--- src/rtl/sseg_scan.sv ---
// -----------------------------------------------------------------------------
// sseg_scan
//
// Time-multiplexed driver for a 4-digit common-anode seven-segment display.
// A 16-bit word is captured into a shadow register on a load strobe and shown
// as four hex digits. A refresh prescaler sets how long each digit stays lit.
// Leading-zero blanking can be enabled, and digit 0 is never blanked.
//
// Handshake: there is no valid/ready pair. `load` is a single-cycle capture
// strobe with no backpressure. Every rising edge that sees load=1 captures
// `value`.
//
// Parameters
//   REFRESH_DIV   clock cycles each digit stays lit (1 .. 2^24-1)
//
// Ports
//   clk           system clock
//   reset         asynchronous, active-high reset
//   value[15:0]   display word; nibble k drives digit k (digit 0 rightmost)
//   load          capture strobe for `value`
//   blank_lz      leading-zero blanking enable, sampled every cycle
//   sseg_cathode  active-low segments {g,f,e,d,c,b,a}, registered
//   sseg_anode    active-low digit enables, one-hot-low or all high, registered
//   digit_tick    one-cycle pulse in the cycle the scan index advances
//   scan_state    current scan state (digit index), for observation
// -----------------------------------------------------------------------------
module sseg_scan #(
  parameter int REFRESH_DIV = 100000
) (
  input  logic        clk,
  input  logic        reset,
  input  logic [15:0] value,
  input  logic        load,
  input  logic        blank_lz,
  output logic [6:0]  sseg_cathode,
  output logic [3:0]  sseg_anode,
  output logic        digit_tick,
  output logic [1:0]  scan_state
);

  // Prescaler width. With REFRESH_DIV=1 the counter degenerates to a single
  // bit that stays at zero, so every cycle is a wrap cycle.
  localparam int PC_W = (REFRESH_DIV > 1) ? $clog2(REFRESH_DIV) : 1;
  localparam logic [PC_W-1:0] PC_MAX = PC_W'(REFRESH_DIV - 1);

  typedef enum logic [1:0] {
    D0 = 2'd0,
    D1 = 2'd1,
    D2 = 2'd2,
    D3 = 2'd3
  } scan_state_t;

  scan_state_t state_q, state_d;

  logic [15:0]     shv;
  logic [PC_W-1:0] pc;
  logic            wrap;

  logic [3:0]      nib;
  logic [6:0]      seg;
  logic [1:0]      msd;
  logic            blank;
  logic [3:0]      anode_d;
  logic [6:0]      cathode_d;

  // ---------------------------------------------------------------------------
  // Shadow register. The display path reads only shv, so `value` may change
  // freely between loads without tearing the display.
  // ---------------------------------------------------------------------------
  always_ff @(posedge clk or posedge reset) begin
    if (reset) begin
      shv <= 16'h0000;
    end else if (load) begin
      shv <= value;
    end
  end

  // ---------------------------------------------------------------------------
  // Refresh prescaler
  // ---------------------------------------------------------------------------
  assign wrap = (pc == PC_MAX);

  always_ff @(posedge clk or posedge reset) begin
    if (reset) begin
      pc <= '0;
    end else if (wrap) begin
      pc <= '0;
    end else begin
      pc <= pc + PC_W'(1);
    end
  end

  // ---------------------------------------------------------------------------
  // Scan FSM: D0 -> D1 -> D2 -> D3 -> D0, advancing only on a prescaler wrap.
  // ---------------------------------------------------------------------------
  always_ff @(posedge clk or posedge reset) begin
    if (reset) begin
      state_q <= D0;
    end else begin
      state_q <= state_d;
    end
  end

  always_comb begin
    state_d = state_q;
    if (wrap) begin
      case (state_q)
        D0:      state_d = D1;
        D1:      state_d = D2;
        D2:      state_d = D3;
        D3:      state_d = D0;
        default: state_d = D0;
      endcase
    end
  end

  assign scan_state = state_q;

  // ---------------------------------------------------------------------------
  // Digit select and hex decode
  // ---------------------------------------------------------------------------
  always_comb begin
    nib = 4'h0;
    case (state_q)
      D0:      nib = shv[3:0];
      D1:      nib = shv[7:4];
      D2:      nib = shv[11:8];
      D3:      nib = shv[15:12];
      default: nib = shv[3:0];
    endcase
  end

  // Active-low segment patterns, bit order {g,f,e,d,c,b,a}.
  always_comb begin
    seg = 7'h7F;
    case (nib)
      4'h0: seg = 7'h40;
      4'h1: seg = 7'h79;
      4'h2: seg = 7'h24;
      4'h3: seg = 7'h30;
      4'h4: seg = 7'h19;
      4'h5: seg = 7'h12;
      4'h6: seg = 7'h02;
      4'h7: seg = 7'h78;
      4'h8: seg = 7'h00;
      4'h9: seg = 7'h10;
      4'hA: seg = 7'h08;
      4'hB: seg = 7'h03;
      4'hC: seg = 7'h46;
      4'hD: seg = 7'h21;
      4'hE: seg = 7'h06;
      4'hF: seg = 7'h0E;
      default: seg = 7'h7F;
    endcase
  end

  // ---------------------------------------------------------------------------
  // Leading-zero blanking. msd is the index of the most significant nonzero
  // nibble, or 0 for an all-zero word, so digit 0 can never be blanked.
  // Zeros below msd stay lit (e.g. 0F00 shows "F00").
  // ---------------------------------------------------------------------------
  always_comb begin
    msd = 2'd0;
    if (shv[15:12] != 4'h0) begin
      msd = 2'd3;
    end else if (shv[11:8] != 4'h0) begin
      msd = 2'd2;
    end else if (shv[7:4] != 4'h0) begin
      msd = 2'd1;
    end
  end

  assign blank = blank_lz && (state_q > msd);

  // ---------------------------------------------------------------------------
  // Output next-values. The anode is derived from the state alone, so it is
  // always one-hot-low when lit and all high when blanked.
  // ---------------------------------------------------------------------------
  always_comb begin
    anode_d   = 4'b1110;
    cathode_d = seg;
    case (state_q)
      D0:      anode_d = 4'b1110;
      D1:      anode_d = 4'b1101;
      D2:      anode_d = 4'b1011;
      D3:      anode_d = 4'b0111;
      default: anode_d = 4'b1110;
    endcase
    if (blank) begin
      anode_d   = 4'hF;
      cathode_d = 7'h7F;
    end
  end

  // Outputs are fully registered, one cycle behind state and shadow.
  // digit_tick is registered from wrap so it is high in the cycle in which
  // the new scan index is held.
  always_ff @(posedge clk or posedge reset) begin
    if (reset) begin
      sseg_anode   <= 4'b1110;
      sseg_cathode <= 7'h40;
      digit_tick   <= 1'b0;
    end else begin
      sseg_anode   <= anode_d;
      sseg_cathode <= cathode_d;
      digit_tick   <= wrap;
    end
  end

endmodule

--- config.mk ---
export PLATFORM = asap7
export DESIGN_NAME = sseg_scan
export DESIGN_NICKNAME = d
export VERILOG_FILES = /design/src/rtl/sseg_scan.sv
export SDC_FILE = /design/constraint.sdc
export NUM_CORES = 1
export LEC_CHECK = 0
export BUFFER_PORTS_ARGS = -buffer_cell BUFx3_ASAP7_75t_R
export CORE_UTILIZATION = 50
export CORNER = WC
export DETAILED_ROUTE_END_ITERATION = 10
export GPL_TIMING_DRIVEN = 0
export MAX_ROUTING_LAYER = M5
export PLACE_DENSITY = 0.72
export SYNTH_ARGS = -nofsm -noshare
export SYNTH_HDL_FRONTEND = slang
export SYNTH_SLANG_ARGS = --single-unit
--- constraint.sdc ---
# times in ps, capacitances in fF
create_clock -name clk -period 710 [get_ports clk]
set_clock_uncertainty 15 [all_clocks]
set_input_delay 0 -clock clk [delete_from_list [all_inputs] [get_ports clk]]
set_output_delay 0 -clock clk [all_outputs]
set_load 2 [all_outputs]
---- Yosys cells after proc, flatten, opt, wreduce, memory -nomap -nowiden ----
Memories as Yosys holds them, arrays and structs flattened.
Index checks and enable logic that the tools add are counted.
word-level totals
  bits in registers ....................... 47
  bits in read-only memories .............. 112
  input bits .............................. 20
  output and inout bits ................... 14
  logic and storage cells ................. 27
  memories ................................ 1
memory list
  memory           words  width  read ports  clocked after Yosys merged registers in  wr ports  RTL line  RTL
  (no name shown)  16     7      1           0                                        0         136       case (nib)
operators by class
  $add $sub $neg .......................... 1
  magnitude comparators ................... 1
  eq/ne operators ......................... 4
  muxes and demuxes ....................... 9
  reduce and logical (&&, ||, !) cells .... 5
operator list
  cell                   count
  $pmux 4 s4             2
  $add 17x1->17 const B  1
  $eq 17x17->1 const B   1
  $mux 17                1
  $reduce_bool 4->1      3
  $pmux 2 s4             1
  $mux 7                 1
  $eq 2x2->1 const B     2
  $mux 2                 2
  $mux 4                 1
  $eq 2x1->1 const B     1
  $gt 2x2->1             1
  $logic_not 2->1        1
  $logic_and 1x1->1      1
  $mux 1                 1

---- Logic depth before layout (Yosys ltp) ----
Gate-level depths: netlist of run 1.
  word-level depth ........................ 7
  gate-level depth with buffers ........... 7
  mapped depth without buffers ............ 5

---- Worst setup path after synthesis of run 1 ----
No wires, ideal clock.
  path type ............................... register -> register
  from .................................... reg pc[0]
  to ...................................... reg pc[14]
  setup time .............................. 34.5 ps
  arrival ................................. 395.4 ps
  required time ........................... 660.5 ps
  path slack .............................. 265.0 ps
  cell stages (with the launch flop) ...... 6
  buffers on the path ..................... 0
  period minus slack after synthesis ...... 445.0 ps
  cell sequence ........................... DFFASRHQNx1 > OR4x1 > OR4x1 > OR4x1 > OA21x2 > NOR2x2
between the ends
  longest elaborated chain between the ends .. 2
  elaborated cells between the ends (all ways) .. 3
  those cells by class .................... 1 x add/sub; 1 x eq/ne; 1 x mux
ends and longest elaborated chain
  element                                               RTL line  RTL
  start: declaration                                    56        logic [PC_W-1:0] pc;
  start signal: assignment                              89        pc <= pc + PC_W'(1);
  $add 17x1->17 / $eq 17x17->1 (equally long branches)  89, 81
  $mux 17 (*)                                           86        end else if (wrap) begin
Every way passes the cells marked *; elsewhere a longest branch is shown, timed or not.
A chain may end at the register's enable or synchronous reset.

---- Final worst setup path of run 1 ----
Same ends and word-level chain as after synthesis.

==> out/metrics.cfg, run 1 <==
[run_status]
outcome=finished clean

[synthesis]
yosysTopAreaCell=DFFASRHQNx1
seq_area_frac_synth_pct=50.14
async_reset_ff_share_pct=100.0
syn_area_um2=35.53
synthDominantCellAreaShare_pct=50.14
yosysMostFrequentCell=DFFASRHQNx1
syn_area_per_cell_um2=0.1600
synthTopCellsByCount=47 x DFFASRHQNx1, 25 x NAND2x1, 20 x INVx1, 20 x OA21x2, 15 x AND2x2
synth_area_leaders=DFFASRHQNx1 50%, NAND2x1 6.2%, OA21x2 5.7%
synth_flop_cell=DFFASRHQNx1
yosys_warnings=1
synth_cells=222
ys_types=34
synth_seq_cells=47

[sta]
report.final.hold_viol_count=0
drv_slew=0
worst_slew_pin_slew_ps=86.59
maxClockFrequency_ghz=2.093
period_share_pct=67.28
finalSetupTns_ps=0
finalCriticalPeriod_ps=477.7
worst_slew_margin_rel_pct=72.94
setup_viol=0
rsz0062_at_grt=no

[clock_tree]
clk_pin_slew_worst_paths_ps=69
cts_setup_buffers=0
cts_made_buffers=5
insertion_delay_ps=86
cts_sinks=47
cts_tree=built
clockBufferDepth=2
root_buffer=BUFx2
htree_num_levels=2

[setup_path]
cp.buffers_inverters=0
critPathKind=register to register
endpoint_kind=register
crit_required_ps=757
slowest_stage=DFFASRHQNx1
reg2reg_slack_ps=232
path_delay_family=simple AND/OR/NAND/NOR gates
crit_top_cell=OR4x1
cp.arrival_ps=524
path_cells=OR4x1 -> OR4x1 -> OR4x1 -> OA21x2 -> NOR2x2
slowest_delay_ps=132
cp-start-kind=register
path_max_fanout=5

[place]
portBuffers=33
place_congestion=0.5952
place_hpwl_um=435.7

[finish]
finalNetCount=402
area_growth_pct=36.97
fillCellCount=337
seq_area_um2=17.82
drive_gt1_share_pct=49.61
multi_input_area_um2=15.92
n_antenna_cell=0
fin_util_pct=71.78

[routing]
routedWlPerCell_um=1.445
drtIter0Drc=67
drtPass1Iterations=2
antenna_left=0
drc=0
vias=2573
via_per_inst=5.808
wl_um=640

[power_and_ir_drop]
p_clk_share_pct=28.4
p_sw_share_pct=31.29
internal_power_mw=0.07448
leakagePower_nw=505.5
ir_worst_vdd_uv=1058
power.switching_mw=0.03415
power_frac_seq_pct=46.0
combPwrFrac_pct=25.6
p_per_area_mw_per_mm2=2243

[die]
dieArea_um2=108.8
die_w_um=10.43
fp.dieH_um=10.43
io_pins=34
rows=30
core_area_um2=67.80
initial_core_util_pct=52.41

[job]
drv_cap=0

[global_route]
grt_overflow=0
grt_pass1_wl_mm=1.093
track_usage_pct=9.908
grt_pass1_vias=2428
grt_max_degree=20

[min_path]
min_path_type=primary input to register

-- kinds of logic (layout without fill, tap and decap cells) --
group	Yosys count	in the layout	share of synthesized area, %
XOR/XNOR	8	8	3.611
AO/OA/AOI/OAI	57	57	20.68
flip-flops	47	47	50.14
other	1	47	0.1231
AND/OR/NAND/NOR	77	77	20.15
adder cells (fa/ha/maj)	1	1	0.3693
buffers and inverters	31	146	4.924
-- repair_timing --
action	4_1_cts	5_1_grt
hold buffers	72	0
resized for setup	0	0
hold endpoints to repair	49	0
-- layer usage --
metal	vias to the layer above	GRT usage, %	wire length (um)
M3	111	16.93	349
M7	-	-	0
M2	1411	15.33	227
M6	0	-	0
M4	15	2.624	46
M5	0	1.922	16
M1	1036	-	-
-- cell type report --
class | instances | area share (%)
flip-flops and latches | 47 | 36.61
multi-input cells | 143 | 32.71
repair buffers | 107 | 17.74
tie cells | 47 | 4.224
well taps | 60 | 3.595
inverters | 22 | 2.067
plain buffers | 9 | 1.558
clock buffers | 6 | 1.108
clock inverters | 2 | 0.3895
-- worst paths after layout --
path | start | endpoint | depth (start not counted)
min | load | shv[14] | 6
max | pc[0] | pc[14] | 5
max in group asynchronous | reset | sseg_anode[1] | 8
min in group asynchronous | reset | pc[5] | 7
min reg2reg | pc[0] | pc[0] | 0
max reg2reg | pc[0] | pc[14] | 5
-- registers in the layout, summed over array words and instances, names as in the netlist --
| signal | count |
|---|---|
| pc | 17 |
| scan_state | 2 |
| sseg_anode | 4 |
| shv | 16 |
| digit_tick | 1 |
| sseg_cathode | 7 |
-- worst register-to-register path, delay by kind of cell (launching register included) --
kind | cells | stage delay [ps]
AND/OR/NAND/NOR | 4 | 259
flip-flops | 1 | 132
AO/OA/AOI/OAI | 1 | 48
-- through the flow --
step	setup WS (ps)	hold slack (ps)	std cells	area [um^2]	total power, mW
6_report	232.3	3.640	443	48.67	0.1091
5_1_grt	221.1	2.096	443	48.67	0.1131
4_1_cts	236.7	1.950	443	48.67	0.1094
3_5_place_dp	245.9	10.48	363	42.69	0.07328
3_3_place_gp	245.6	22.82	361	42.18	0.07247
2_1_floorplan	265.0	-0.1517	268	37.54	0.06711
-- power groups by stage --
stage	clock [mW]	sequential (mW)	combinational, mW
floorplan	0	0.0514	0.0158
global placement	0	0.0517	0.0207
detailed placement	0	0.0517	0.0216
CTS	0.0315	0.0502	0.0276
global route	0.0334	0.0504	0.0293
finish	0.0310	0.0502	0.0279
-- cell usage in the layout (no fill, tap or decap), types with 5 or more instances in the layout --
cell type    instances
AO211x2              6
XOR2x2               5
OR4x1                6
TIEHIx1             47
INVx1               19
AO221x1              5
AO21x1               5
OR2x2                5
BUFx3               35
NAND2x1             25
OR3x1                8
OA21x2              20
AND2x2              15
OAI21x1              8
DFFASRHQNx1         47
BUFx2               83
(Power assumes the default switching activity.)
==> run 2: changes to the inputs <==
--- a/config.mk
+++ b/config.mk
@@ -5,13 +5,14 @@
 export SDC_FILE = /design/constraint.sdc
 export NUM_CORES = 1
 export LEC_CHECK = 0
+export ABC_AREA = 1
 export BUFFER_PORTS_ARGS = -buffer_cell BUFx3_ASAP7_75t_R
 export CORE_UTILIZATION = 50
 export CORNER = WC
 export DETAILED_ROUTE_END_ITERATION = 10
 export GPL_TIMING_DRIVEN = 0
 export MAX_ROUTING_LAYER = M5
-export PLACE_DENSITY = 0.72
+export PLACE_DENSITY = 0.74
 export SYNTH_ARGS = -nofsm -noshare
 export SYNTH_HDL_FRONTEND = slang
 export SYNTH_SLANG_ARGS = --single-unit
==> constraint.sdc (replaced) <==
# times in ps, capacitances in fF
create_clock -name clk -period 414 [get_ports clk]
set_clock_uncertainty 15 [all_clocks]
set_input_delay 0 -clock clk [delete_from_list [all_inputs] [get_ports clk]]
set_output_delay 0 -clock clk [all_outputs]
set_load 2 [all_outputs]
==> out/metrics.cfg, run 2 <==
[sta]
worst_slew_margin_rel_pct=71.39  ; -1.5 points
rsz0062_at_grt=yes
fin_ws_ps=-18.38  ; -250.7 ps
period_share_pct=104.4  ; +37 points
report.final.hold_viol_count=0  ; unchanged
setup_viol=5  ; +5
drv_slew=0  ; unchanged
maxClockFrequency_ghz=2.313  ; +10%
whs_ps=11.61  ; +7.971 ps
finalCriticalPeriod_ps=432.4  ; -45.33 ps
worst_slew_pin_slew_ps=91.54  ; +4.951 ps

[synthesis]
seq_area_frac_synth_pct=45.51  ; -4.6 points
synth_seq_cells=47  ; unchanged
async_reset_ff_share_pct=100.0  ; unchanged
ys_types=26  ; -24%
syn_area_per_cell_um2=0.1455  ; -9.1%
synthDominantCellAreaShare_pct=45.51  ; -4.6 points
synth_area_leaders=DFFASRHQNx1 46%, NOR2x1 9.8%, NAND2x1 5.8%
synthTopCellsByCount=47 x DFFASRHQNx1, 45 x INVx1, 44 x NOR2x1
yosys_warnings=1  ; unchanged
yosysMostFrequentCell=DFFASRHQNx1
syn_area_um2=39.15  ; +10%
yosysTopAreaCell=DFFASRHQNx1
synth_cells=269  ; +21%
synth_flop_cell=DFFASRHQNx1

[routing]
drtPass1Iterations=2  ; unchanged
antenna_left=0  ; unchanged
via_per_inst=5.479  ; -5.7%
drtIter0Drc=41  ; -39%
routedWlPerCell_um=1.363  ; -5.6%
drc=0  ; unchanged
vias=2849  ; +11%
wl_um=709  ; +11%

[die]
dieArea_um2=117.7  ; +8.2%
initial_core_util_pct=51.48  ; -0.93 points
fp.dieH_um=10.85  ; +4.0%
die_w_um=10.85  ; +4.0%
rows=32  ; +6.7%
core_area_um2=76.05  ; +12%
io_pins=34  ; unchanged

[global_route]
grt_pass1_vias=2761  ; +14%
track_usage_pct=10.16  ; +0.26 points
grt_overflow=0  ; unchanged
grt_max_degree=21  ; +5.0%
grt_pass1_wl_mm=1.230  ; +13%

[clock_tree]
root_buffer=BUFx2
cts_sinks=47  ; unchanged
cts_made_buffers=5  ; unchanged
insertion_delay_ps=84  ; -3 ps
htree_num_levels=2  ; unchanged
clockBufferDepth=2  ; unchanged
cts_tree=built
clk_pin_slew_worst_paths_ps=64  ; -6 ps

[finish]
largest_reg_flops=17  ; unchanged
n_antenna_cell=0  ; unchanged
area_growth_pct=41.12
drive_gt1_share_pct=42.54  ; -7.1 points
largest-register=pc
finalNetCount=475  ; +18%
largest_registers=pc (17), shv (16), sseg_cathode (7)
mostFrequentLayoutCell=BUFx2
final_cell_area_um2=55.24  ; +14%
layout_common_cells=100 x BUFx2, 47 x DFFASRHQNx1, 47 x TIEHIx1
multi_input_area_um2=18.98  ; +19%
fillCellCount=372  ; +10%
fin_cells=520  ; +17%
fin_util_pct=72.64  ; +0.86 points
seq_area_um2=17.82  ; unchanged

[setup_path]
endpoint_kind=register
path_cells=BUFx12 -> NOR2x2 -> INVx2 -> OAI22x1 -> NOR2x2 -> AOI21x1 -> AOI21x1 -> NAND2x2
cp.buffers_inverters=2  ; +2
cp-start-kind=register
cp.arrival_ps=473  ; -51 ps
path_delay_family=flip-flops
slowest_stage=DFFASRHQNx1
slowest_delay_ps=114  ; -19 ps
path_max_fanout=5  ; unchanged
critPathKind=register to register
crit_required_ps=455  ; -302 ps

[place]
portBuffers=33  ; unchanged
dpl-instance-area_um2=46.48  ; +8.9%
place_hpwl_um=470.2  ; +7.9%
dp_cells=414  ; +14%
place_congestion=0.5591  ; -6.1%

[power_and_ir_drop]
leakagePower_nw=591.8  ; +17%
p_per_area_mw_per_mm2=3448  ; +54%
ir_worst_vdd_uv=1581  ; +49%

[run_status]
outcome=finished with violations
violations=negative setup slack

[min_path]
min_path_type=primary input to register

[job]
drv_cap=0  ; unchanged

-- run 2: where the power goes --
group | switching [mW] | internal (mW)
Clock | 0.0314 | 0.0213
Combinational | 0.0258 | 0.0267
Sequential | 0.00454 | 0.0801
-- run 2: worst paths after layout --
path                       cells past startpoint  slack [ps]              end          start
max                                            8         -18  sseg_cathode[3]  scan_state[1]
min                                            6          12          shv[14]           load
max reg2reg                                    8         -18  sseg_cathode[3]  scan_state[1]
min reg2reg                                    0          65            pc[0]          pc[0]
max in group asynchronous                      7         265    sseg_anode[1]          reset
min in group asynchronous                      7          29    sseg_anode[3]          reset
-- run 2: cell type report --
| type | instances | area share (%) |
|---|---|---|
| inverter | 49 | 4.407 |
| multi-input combinational | 167 | 34.36 |
| tie | 47 | 3.721 |
| sequential | 47 | 32.25 |
| tap | 64 | 3.378 |
| timing repair buffer | 133 | 19.35 |
| clock buffer | 8 | 1.293 |
| buffer | 5 | 1.240 |
-- run 2: cell families (layout without fill, tap and decap cells) --
group / count (synthesis) / in the layout / share of synthesized area, %
xor gates and xnor gates: 11 / 11 / 4.507
AOI/OAI and AO/OA: 40 / 40 / 10.76
buffers and inverters: 54 / 195 / 7.784
and+or+nand+nor: 116 / 116 / 31.32
other: 1 / 47 / 0.1117
DFF: 47 / 47 / 45.51
-- run 2: what timing repair did --
item	in CTS	in global routing
endpoints found under the setup margin	11	15
cloned	1	0
hold endpoints to repair	72	0
hold buffers	74	0
pin swaps	16	22
setup buffers	16	7
gates resized for setup	13	6
-- run 2: routing by layer --
| layer | GRT usage (%) | vias to the layer above | part of all wire (%) | wire [um] |
|---|---|---|---|---|
| M7 | - | - | 0 | 0 |
| M6 | - | 0 | 0 | 0 |
| M5 | 1.840 | 0 | 2.3 | 16 |
| M4 | 2.006 | 19 | 6.2 | 44 |
| M3 | 16.85 | 132 | 54 | 382 |
| M2 | 17.19 | 1551 | 37 | 265 |
| M1 | - | 1147 | - | - |
-- run 2: through the flow --
step                setup TNS (ps)  power (mW)  setup WS (ps)
floorplan                   -3.574      0.1147         -3.574
global placement            -75.10      0.1240         -20.88
detailed placement          -110.7      0.1255         -22.26
CTS                         -73.71      0.1891         -18.90
global route                -166.7      0.1973         -32.86
finish                      -66.94      0.1905         -18.38
-- run 2: worst min-delay path: stages --
cell and delay, ps:
BUFx2 19, BUFx3 25, BUFx2 29, NOR2x1 15
AO21x1 27, BUFx2 27
